<file path="src/rtl/piso_tx.sv">
// piso_tx: parallel-in serial-out transmitter, one bit per clk, MSB or LSB first.
// Latency: first bit on serial_out the cycle after the accept edge; frame is WIDTH cycles (WIDTH+1 with parity).
// Backpressure: load_ready only in IDLE or the last frame cycle; optional parity bit via `PISO_PARITY_EN.
module piso_tx #(
    parameter int WIDTH     = 8,
    parameter int MSB_FIRST = 1
) (
    input  logic             clk,
    input  logic             Rst,
    input  logic [WIDTH-1:0] load_data,
    input  logic             load_valid,
    output logic             load_ready,
    output logic             serial_out,
    output logic             shift_active,
    output logic             frame_done
);

    // Counter is sized to hold 0..WIDTH-1; WIDTH is at least 2 so clog2 is at least 1.
    localparam int             CW       = (WIDTH > 1) ? $clog2(WIDTH) : 1;
    localparam logic [CW-1:0]  LAST_BIT = CW'(WIDTH - 1);

    if (WIDTH < 2 || WIDTH > 32) begin : g_bad_width
        $error("piso_tx: WIDTH must be in 2..32");
    end

`ifdef PISO_PARITY_EN
    typedef enum logic [1:0] {
        ST_IDLE   = 2'd0,
        ST_SHIFT  = 2'd1,
        ST_PARITY = 2'd2
    } state_t;
`else
    typedef enum logic [1:0] {
        ST_IDLE  = 2'd0,
        ST_SHIFT = 2'd1
    } state_t;
`endif

    state_t           state_q;
    state_t           state_d;
    logic [WIDTH-1:0] shift_q;
    logic [CW-1:0]    cnt_q;
    logic             serial_q;
`ifdef PISO_PARITY_EN
    logic             par_q;
`endif

    logic             on_last;      // last data bit is on the line
    logic             frame_end;    // last cycle of the whole frame
    logic             accept;
    logic [WIDTH-1:0] src_word;
    logic             src_bit;
    logic [WIDTH-1:0] src_shifted;

    // Frame-position decode and handshake, all from registered state so
    // load_ready never looks at load_valid.
    always_comb begin
        on_last = (state_q == ST_SHIFT) && (cnt_q == LAST_BIT);
`ifdef PISO_PARITY_EN
        frame_end = (state_q == ST_PARITY);
`else
        frame_end = on_last;
`endif
        load_ready   = !Rst && ((state_q == ST_IDLE) || frame_end);
        accept       = load_valid && load_ready;
        shift_active = (state_q != ST_IDLE);
        frame_done   = frame_end;
    end

    // One shared shifter: on accept it works on the fresh word so the first
    // bit leaves in the same edge the word is captured; otherwise on the
    // remaining bits of the current word.
    always_comb begin
        src_word = accept ? load_data : shift_q;
        if (MSB_FIRST != 0) begin
            src_bit     = src_word[WIDTH-1];
            src_shifted = {src_word[WIDTH-2:0], 1'b0};
        end else begin
            src_bit     = src_word[0];
            src_shifted = {1'b0, src_word[WIDTH-1:1]};
        end
    end

    // State register; reset wins over any accept on the same edge.
    always_ff @(posedge clk) begin
        if (Rst) begin
            state_q <= ST_IDLE;
        end else begin
            state_q <= state_d;
        end
    end

    // Next-state: a frame ends either in IDLE or, with a pending accept,
    // straight into the next frame's first bit.
    always_comb begin
        state_d = state_q;
        case (state_q)
            ST_IDLE: begin
                if (accept) begin
                    state_d = ST_SHIFT;
                end
            end
            ST_SHIFT: begin
                if (on_last) begin
`ifdef PISO_PARITY_EN
                    state_d = ST_PARITY;
`else
                    state_d = accept ? ST_SHIFT : ST_IDLE;
`endif
                end
            end
`ifdef PISO_PARITY_EN
            ST_PARITY: begin
                state_d = accept ? ST_SHIFT : ST_IDLE;
            end
`endif
            default: begin
                state_d = ST_IDLE;
            end
        endcase
    end

    // Datapath: capture/shift, bit counter and the registered serial line.
    // Any cycle that is not carrying a frame bit drives the line low.
    always_ff @(posedge clk) begin
        if (Rst) begin
            shift_q  <= '0;
            cnt_q    <= '0;
            serial_q <= 1'b0;
`ifdef PISO_PARITY_EN
            par_q    <= 1'b0;
`endif
        end else if (accept) begin
            shift_q  <= src_shifted;
            serial_q <= src_bit;
            cnt_q    <= '0;
`ifdef PISO_PARITY_EN
            par_q    <= ^load_data;
`endif
        end else if ((state_q == ST_SHIFT) && !on_last) begin
            shift_q  <= src_shifted;
            serial_q <= src_bit;
            cnt_q    <= cnt_q + CW'(1);
`ifdef PISO_PARITY_EN
        end else if (on_last) begin
            serial_q <= par_q;
`endif
        end else begin
            serial_q <= 1'b0;
        end
    end

    assign serial_out = serial_q;

`ifndef SYNTHESIS
    // Sanity properties on the output framing.
    always_ff @(posedge clk) begin
        if (!Rst) begin
            assert (!frame_done || shift_active)
                else $error("piso_tx: frame_done outside a frame");
            assert (shift_active || !serial_out)
                else $error("piso_tx: serial_out high while idle");
        end
    end
`endif

endmodule

</file>
<file path="config.mk">
export PLATFORM = asap7
export DESIGN_NAME = piso_tx
export DESIGN_NICKNAME = d
export VERILOG_FILES = /design/src/rtl/piso_tx.sv
export SDC_FILE = /design/constraint.sdc
export NUM_CORES = 1
export LEC_CHECK = 0
export BUFFER_PORTS_ARGS = -buffer_cell BUFx2_ASAP7_75t_R
export CAP_MARGIN = 20
export CORE_AREA = 1 1 7.4 5.8
export CORNER = BC
export CTS_CLUSTER_DIAMETER = 5
export DETAILED_ROUTE_END_ITERATION = 10
export DIE_AREA = 0 0 8.4 6.8
export REMOVE_ABC_BUFFERS = 1
export SKIP_CTS_REPAIR_TIMING = 1
export SYNTH_ARGS = -nofsm -noshare
export SYNTH_HDL_FRONTEND = slang
export SYNTH_SLANG_ARGS = --single-unit
</file>
<file path="constraint.sdc">
# times in ps, capacitances in fF
create_clock -name clk -period 140 [get_ports clk]
set_clock_uncertainty 10 [all_clocks]
set_input_delay 7 -clock clk [delete_from_list [all_inputs] [get_ports clk]]
set_output_delay 7 -clock clk [all_outputs]
set_load 0.5 [all_outputs]
</file>
==> metrics, run 1 <==
multi-input logic area 5.06 µm²; drt drc 0; PnR worst setup slack -20.1 ps; Power Dens Cells 22700 nW/µm²; synthesized cell area 9.43 µm²; Yosys cell types 23; VDD IR max 0.00316 V; Final Cycle Share 1.14; Worst Path Required 123 ps; outcome complete, but fails checks; H-tree depth 1; largest net degree at the start of global routing 15; dpl ws 2.98 ps; final wirelength 197 µm; most frequent cells in the layout BUFx2, BUFx3, DFFHQNx1; register clock-pin slew on the reported worst setup and hold paths 17 ps; share of layout cells above drive strength 1 0.580; total power draw 0.325 mW; slew at the pin closest to its max-slew limit 32.5 ps; final setup fails 4; CP arrival 143 ps; drt wl/cell 1.29 µm; M4 WL 18 µm; Starting Density 0.323; I/O pin cnt 15; Pleak 8.93 nW; simple-gate share of the synthesized area 0.250; FF+latch count, synth 12; CTS tree done; CP bufs+invs 1; RSZ-0062 raised after global routing true; first-pass GRT wire length 292 µm; CP Capture Type primary output; most common cell after layout, fill and taps aside BUFx2; Placed Area 11.6 µm²; fill count 172; Worst path slowest cell DFFHQNx1; synthesized area per cell 0.133 µm²; Syn Inst Count 71; vias in the first global route 671; main combinational cell family by area after synthesis compound AO/OA/AOI/OAI gates; Register Area 3.50 µm²; WL M2 82 µm; Startpoint Class flop; die width 8.40 µm; CP max stage delay 39 ps; Hold Fails Final Rpt 0; DR iter-0 viols 12; Post-DRT Antenna Nets 0; detailed-routed wire length on M3 88 µm; WHS 2.16 ps; Top delay family on crit path simple AND/OR/NAND/NOR gates; die area 57.1 µm²; max-slew headroom at the worst pin 0.899; Pre-Repair DR Iteration Count 2; worst skew pair latency 31 ps; area added between synthesis and finish 51.5%; dpl hpwl 129 µm; detail-routed via count per cell 5.37; # port buffers 14; ANT cells 0; register area share after synthesis 0.371; Setup CP Type flop to primary output; TritonCTS buffer count 3; failing checks setup timing; total number of vias 821; nets 131; routability cong. 0.476; CP Cell Sequence OR3x2, NAND2x2, AND2x2, BUFx3; total negative slack -36.2 ps; Hold WC Path Type input port to flop; Rows 17; gr usage total 0.0431; compound-gate portion of the synthesized area 0.286; Max Buffers Root-to-Sink 2; Core Box Area 29.2 µm²; max cap viols 0; root buf cell BUFx2; crit path time final 160 ps; Achievable Freq 6250 MHz; Finished Cell Area 14.3 µm²; clock sink count 12; asr flop ratio synth 0; Main synth FF type DFFHQNx1; XOR/XNOR Fraction of Synth Area 0; Synth Warn # 1; post-synthesis adder-cell area fraction 0; crit path max fanout 5; die span in y 6.80 µm; Overflow after GRT 0; max-slew violations 0
-- power by group --
| group | leakage (nW) | total (mW) | switching [mW] | internal, mW |
|---|---|---|---|---|
| clock network | 0.217 | 0.0926 | 0.0466 | 0.0460 |
| logic | 6.77 | 0.0878 | 0.0359 | 0.0518 |
| registers | 1.94 | 0.145 | 0.00511 | 0.140 |
-- worst register-to-register path, stage delays in order (launching register included) --
cell	delay (ps)
DFFHQNx1	39
OR3x2	30
NAND2x2	14
BUFx3	16
BUFx6f	12
AND3x2	20
-- worst paths after layout --
kind	endpoint	slack [ps]	startpoint	cells past startpoint
worst max register to register	shift_q[1]	-7	cnt_q[2]	5
worst max-delay path	load_ready	-20	cnt_q[2]	4
worst min register to register	shift_q[5]	42	shift_q[4]	2
worst min-delay path	cnt_q[1]	2	load_valid	4
-- cells in the mapped netlist, types with 2 or more instances --
library cell,n,area (µm²)
AND2x2,2,0.175
AND3x1,7,0.612
AO21x1,4,0.350
AOI211x1,6,1.05
AOI21x1,3,0.350
BUFx2,3,0.219
BUFx6f,2,0.292
DFFHQNx1,12,3.50
INVx1,5,0.219
NAND2x1,6,0.525
NOR2x1,2,0.175
OA21x2,7,0.714
OR3x1,2,0.175
-- per-layer routing --
layer	vias up	track usage	share of wire
M2	440	0.0988	0.42
M3	32	0.0671	0.45
M4	8	0.0281	0.091
M5	0	0.0204	0.041
M6	0	0	0
M1	341	-	-
M7	-	0	0
-- state kept, by name, summed over array words and instances, names as in the netlist --
register / flops
cnt_q: 3
shift_q: 7
state_q: 1
serial_out: 1
-- kinds of logic (layout without fill, tap and decap cells) --
| logic type | after synthesis | in the layout |
|---|---|---|
| flip-flops | 12 | 12 |
| buffers and inverters | 12 | 60 |
| AO/OA/AOI/OAI | 22 | 22 |
| AND/OR/NAND/NOR | 25 | 25 |
-- per-stage QoR --
step	util	cells
final	0.489	153
after global routing	0.489	153
after detailed placement	0.398	122
after CTS	0.409	126
after global placement	0.398	122
after floorplan	-	65
-- layout make-up --
cell class | count | area share
repair buffers | 50 | 0.288
inverters | 6 | 0.0204
well taps | 34 | 0.0694
clock buffers | 4 | 0.0235
multi-input cells | 47 | 0.354
flip-flops and latches | 12 | 0.245
Power figures use the tool's default switching activity.
==> inputs of run 2 (changes only) <==
--- a/config.mk
+++ b/config.mk
@@ -13,7 +13,6 @@
 export DETAILED_ROUTE_END_ITERATION = 10
 export DIE_AREA = 0 0 8.4 6.8
 export REMOVE_ABC_BUFFERS = 1
-export SKIP_CTS_REPAIR_TIMING = 1
 export SYNTH_ARGS = -nofsm -noshare
 export SYNTH_HDL_FRONTEND = slang
 export SYNTH_SLANG_ARGS = --single-unit
==> run 2 against run 1 <==
The flow still finishes with violations (setup timing). Hold slack got worse by 1.0 ps. Critical path depth stayed put. Global-route usage increased by 0.53 points. Core utilization decreased by 2.2 points. Sequential share of layout area up 1.2 points.
==> metrics, run 2 (synthesis results as in run 1) <==
outcome complete, but fails checks; failing checks setup timing; fin cells 145 (-5.2%); most frequent cells in the layout BUFx2, BUFx3, DFFHQNx1; Achievable Freq 6460 MHz (+3.5%); CP Capture Type primary output; largest net degree at the start of global routing 15 (unchanged); total number of vias 745 (-9.3%); area added between synthesis and finish 44.5%; Power Dens Cells 23100 nW/µm² (+1.6%); detailed-routed wire length on M3 77 µm (-13%); worst hold endpoint cnt_q[2]; I/O pin cnt 15 (unchanged); RSZ-0062 raised after global routing true; CP arrival 138 ps (-5 ps); register clock-pin slew on the reported worst setup and hold paths 18 ps (about the same); final setup fails 4 (unchanged); root buf cell BUFx2; drt drc 0 (unchanged); crit path time final 155 ps (-5.38 ps); crit path max fanout 2 (-3); Max Buffers Root-to-Sink 2 (unchanged); Hold Crit Depth 4 (unchanged); max reg flops 7 (unchanged); Starting Density 0.323 (unchanged); total negative slack -22.1 ps (+14.1 ps); Largest regs shift_q x7, cnt_q x3; Startpoint Class flop; detail-routed via count per cell 5.14 (-4.3%); fin util 0.466 (-0.0224); nets 123 (-6.1%); M4 WL 17 µm (-5.6%); Reg with most FFs shift_q; DR iter-0 viols 29 (+17); H-tree depth 1 (unchanged); drt wl/cell 1.28 µm (-0.37%); Placed Area 11.6 µm² (unchanged); final wirelength 186 µm (-5.6%); Post-DRT Antenna Nets 0 (unchanged); Final Cycle Share 1.11 (-0.0384); die area 57.1 µm² (unchanged); most common cell after layout, fill and taps aside BUFx2; WL M2 84 µm (+2.4%); routability cong. 0.476 (unchanged); reg-to-reg endpoint shift_q[1]; max-slew violations 0 (unchanged); die width 8.40 µm (unchanged); Finished Cell Area 13.6 µm² (-4.6%); Worst R2R Path Depth 4 (-1); CTS tree done; gr usage total 0.0484 (+0.00534); Worst Path Required 123 ps (about the same); clock sink count 12 (unchanged); ANT cells 0 (unchanged); Setup CP Type flop to primary output; worst skew pair latency 31 ps (about the same); # placed instances 122 (unchanged); Rows 17 (unchanged); VDD IR max 0.00307 V (-3.0%); WHS 1.12 ps (-1.04 ps); slew at the pin closest to its max-slew limit 32.4 ps (-0.0461 ps); Hold WC Path Type input port to flop; TritonCTS buffer count 3 (unchanged); flop-to-flop setup slack -1 ps (+6 ps); Overflow after GRT 0 (unchanged); Pre-Repair DR Iteration Count 2 (unchanged); die span in y 6.80 µm (unchanged); dpl hpwl 129 µm (unchanged); total power draw 0.315 mW (-3.1%); Hold Fails Final Rpt 0 (unchanged); first-pass GRT wire length 328 µm (+12%); PnR worst setup slack -14.7 ps (+5.38 ps); min-delay src load_valid; Pleak 8.30 nW (-7.0%); max cap viols 0 (unchanged); max-slew headroom at the worst pin 0.899 (about the same); Core Box Area 29.2 µm² (unchanged); dpl ws 2.98 ps (unchanged); RR Startpoint cnt_q[0]; Critical path origin cnt_q[0]; vias in the first global route 751 (+12%); highest metal used M5; # port buffers 14 (unchanged); share of layout cells above drive strength 1 0.550 (-0.0303)
## run 2: critical path, stage by stage (launching register included)
cell and delay [ps]:
DFFHQNx1 40, OR3x2 30, NAND2x2 10, AND2x2 16
BUFx3 11
## run 2: worst max path at each step
stage               slack [ps]  cells past startpoint    endpoint
floorplan                  -20                      3  shift_q[1]
global placement             4                      4  load_ready
detailed placement           3                      4  load_ready
CTS                        -16                      4  load_ready
global route               -20                      4  load_ready
finish                     -15                      4  load_ready
## run 2: layout make-up
cell class	instances	area (µm²)
repair buffers	42	3.41
flip-flops and latches	12	3.50
inverters	6	0.277
fillers	162	15.6
clock buffers	4	0.335
multi-input cells	47	5.12
well taps	34	0.991
## run 2: per-layer routing
| metal | up-vias | track usage |
|---|---|---|
| M1 | 325 | - |
| M2 | 380 | 0.107 |
| M3 | 32 | 0.0816 |
| M4 | 8 | 0.0304 |
| M5 | 0 | 0.0204 |
| M6 | 0 | 0 |
| M7 | - | 0 |
## run 2: repair_timing
action | CTS | global route
resized for setup | 2 | 5
pin swaps | 2 | 2
setup endpoints to repair | 2 | 11
setup buffers | 5 | 1
hold buffers | 12 | 2
endpoints found under the hold margin | 12 | 2
## run 2: report_power, final
| part | leakage, nW | switching, mW | internal [mW] | total (mW) |
|---|---|---|---|---|
| sequential | 1.94 | 0.00491 | 0.140 | 0.144 |
| clock | 0.217 | 0.0461 | 0.0460 | 0.0921 |
| combinational | 6.14 | 0.0342 | 0.0443 | 0.0784 |
| total | 8.30 | 0.0852 | 0.230 | 0.315 |
==> inputs of run 3 (changes only) <==
--- a/config.mk
+++ b/config.mk
@@ -12,6 +12,7 @@
 export CTS_CLUSTER_DIAMETER = 5
 export DETAILED_ROUTE_END_ITERATION = 10
 export DIE_AREA = 0 0 8.4 6.8
+export MAX_ROUTING_LAYER = M5
 export REMOVE_ABC_BUFFERS = 1
 export SYNTH_ARGS = -nofsm -noshare
 export SYNTH_HDL_FRONTEND = slang
==> run 3 against run 2 <==
The run still ends with setup timing unresolved. Register-to-register slack improved by 2 ps. Die area unchanged. Total power rose by 0.38%. Flip-flop and latch count did not move. Clock-buffer cell count unchanged. Fmax is 0.15% higher. Sequential share of layout area is 0.16 points lower. Final cell count grew 0.69%. Non-clock buffer count rose by 1. Critical endpoint unchanged. Sequential power is essentially flat. First-iteration DRC count decreased by 66%. Critical path type unchanged.
==> metrics, run 3 (synthesis results as in run 1) <==
outcome complete, but fails checks; failing checks setup timing; first-pass GRT wire length 323 µm (-1.5%); Core Box Area 29.2 µm² (unchanged); total number of vias 790 (+6.0%); H-tree depth 1 (unchanged); final setup fails 2 (-2); largest net degree at the start of global routing 15 (unchanged); max cap viols 0 (unchanged); die area 57.1 µm² (unchanged); register clock-pin slew on the reported worst setup and hold paths 17 ps (about the same); max-slew violations 0 (unchanged); Largest regs shift_q x7, cnt_q x3; vias in the first global route 788 (+4.9%); Overflow after GRT 0 (unchanged); Post-DRT Antenna Nets 0 (unchanged); Worst Path Required 123 ps (about the same); Pleak 8.27 nW (-0.40%); slew at the pin closest to its max-slew limit 32.7 ps (+0.278 ps); fin cells 146 (+0.69%); detail-routed via count per cell 5.41 (+5.3%); PnR worst setup slack -14.5 ps (+0.238 ps); gr usage total 0.0619 (+0.0134); max reg flops 7 (unchanged); max-slew headroom at the worst pin 0.898 (about the same); Worst path slowest cell DFFHQNx1; routability cong. 0.514 (+8.1%); Startpoint Class flop; dpl ws 2.99 ps (+0.00401 ps); root buf cell BUFx2; I/O pin cnt 15 (unchanged); M4 Track Usage GR 0.0274 (-0.00296); dpl hpwl 129 µm (-0.31%); CP Capture Type primary output; RSZ-0062 raised after global routing true; area added between synthesis and finish 45.4%; M2 usage 0.101 (-0.00597); TritonCTS buffer count 3 (unchanged); most frequent cells in the layout BUFx2, BUFx3, DFFHQNx1; Rows 17 (unchanged); most common cell after layout, fill and taps aside BUFx2; CTS tree done; die span in y 6.80 µm (unchanged); worst skew pair latency 31 ps (about the same); crit path max fanout 2 (unchanged); Top delay family on crit path simple AND/OR/NAND/NOR gates; busiest grt layer M2; GRT M3 Usage 0.0846 (+0.00302); Achievable Freq 6470 MHz (+0.15%); drt drc 0 (unchanged); # placed instances 122 (unchanged); ANT cells 0 (unchanged); DR iter-0 viols 10 (-66%); Pre-Repair DR Iteration Count 2 (unchanged); Starting Density 0.323 (unchanged); drt wl/cell 1.27 µm (-1.2%); CP arrival 137 ps (about the same); crit path time final 154 ps (-0.238 ps); Final Cycle Share 1.10 (-0.00170); final wirelength 185 µm (-0.54%); clock sink count 12 (unchanged); CP bufs+invs 1 (unchanged); Power Dens Cells 23100 nW/µm² (-0.26%); nets 124 (+0.81%); CP Cell Sequence OR3x2, NAND2x2, AND2x2, BUFx3; Hold WC Path Type input port to flop; # port buffers 14 (unchanged); Setup CP Type flop to primary output; Hold Fails Final Rpt 0 (unchanged); VDD IR max 0.00278 V (-9.5%); Max Buffers Root-to-Sink 2 (unchanged); die width 8.40 µm (unchanged); share of layout cells above drive strength 1 0.554 (+0.00402); Reg with most FFs shift_q; CP max stage delay 39 ps (about the same)
-- run 3: changes by cell type in the layout (fill, tap and decap cells not counted) --
cell,previous run,this run
INVx3,0,1
INVx2,1,0
BUFx4f,1,2
BUFx6f,2,1
BUFx2,29,28
BUFx3,14,16
-- run 3: cell type report --
type / instances / area (µm²)
fill: 169 / 15.5
inverter: 6 / 0.292
multi-input combinational: 47 / 5.12
tap: 34 / 0.991
sequential: 12 / 3.50
clock buffer: 4 / 0.335
timing repair buffer: 43 / 3.48
-- run 3: routing by layer --
| metal | vias to the layer above | wire [µm] | part of all wire |
|---|---|---|---|
| M4 | 8 | 18 | 0.097 |
| M3 | 41 | 79 | 0.43 |
| M6 | 0 | 0 | 0 |
| M5 | 0 | 6 | 0.032 |
| M1 | 327 | - | - |
| M2 | 414 | 80 | 0.43 |
| M7 | - | 0 | 0 |
-- run 3: metrics by stage --
stage	util	TNS [ps]	total power [mW]	cell area, µm²	hold slack [ps]
floorplan	-	-111	0.185	8.84	-8.27
global placement	0.398	0	0.210	11.6	20.5
detailed placement	0.398	0	0.211	11.6	21.1
CTS	0.463	-21.1	0.315	13.5	0.0497
global route	0.469	-31.3	0.325	13.7	0.529
finish	0.469	-19.0	0.316	13.7	1.33
-- run 3: repair_timing --
| action | CTS | global route |
|---|---|---|
| endpoints found under the hold margin | 12 | 1 |
| hold buffers | 12 | 1 |
| setup endpoints to repair | 2 | 6 |
| setup buffers | 6 | 1 |
| resized for setup | 5 | 1 |
| pin swaps | 2 | 3 |
-- run 3: path summary, 6_finish.rpt --
kind,slack [ps],startpoint,to,cells after the start
setup / recovery,-14,cnt_q[1],load_ready,4
setup reg to reg,0.5,cnt_q[1],shift_q[1],4
hold reg to reg,43,shift_q[4],shift_q[5],2
hold / removal,1,load_data[0],shift_q[1],4
-- run 3: worst min-delay path, cell delays in order --
cell and delay [ps]:
BUFx2 10, BUFx2 12, AO21x1 13, AND3x2 12
-- run 3: power breakdown --
| group | internal (mW) | switching, mW |
|---|---|---|
| clock | 0.0460 | 0.0457 |
| sequential | 0.140 | 0.00518 |
| combinational | 0.0454 | 0.0344 |
| total | 0.231 | 0.0853 |
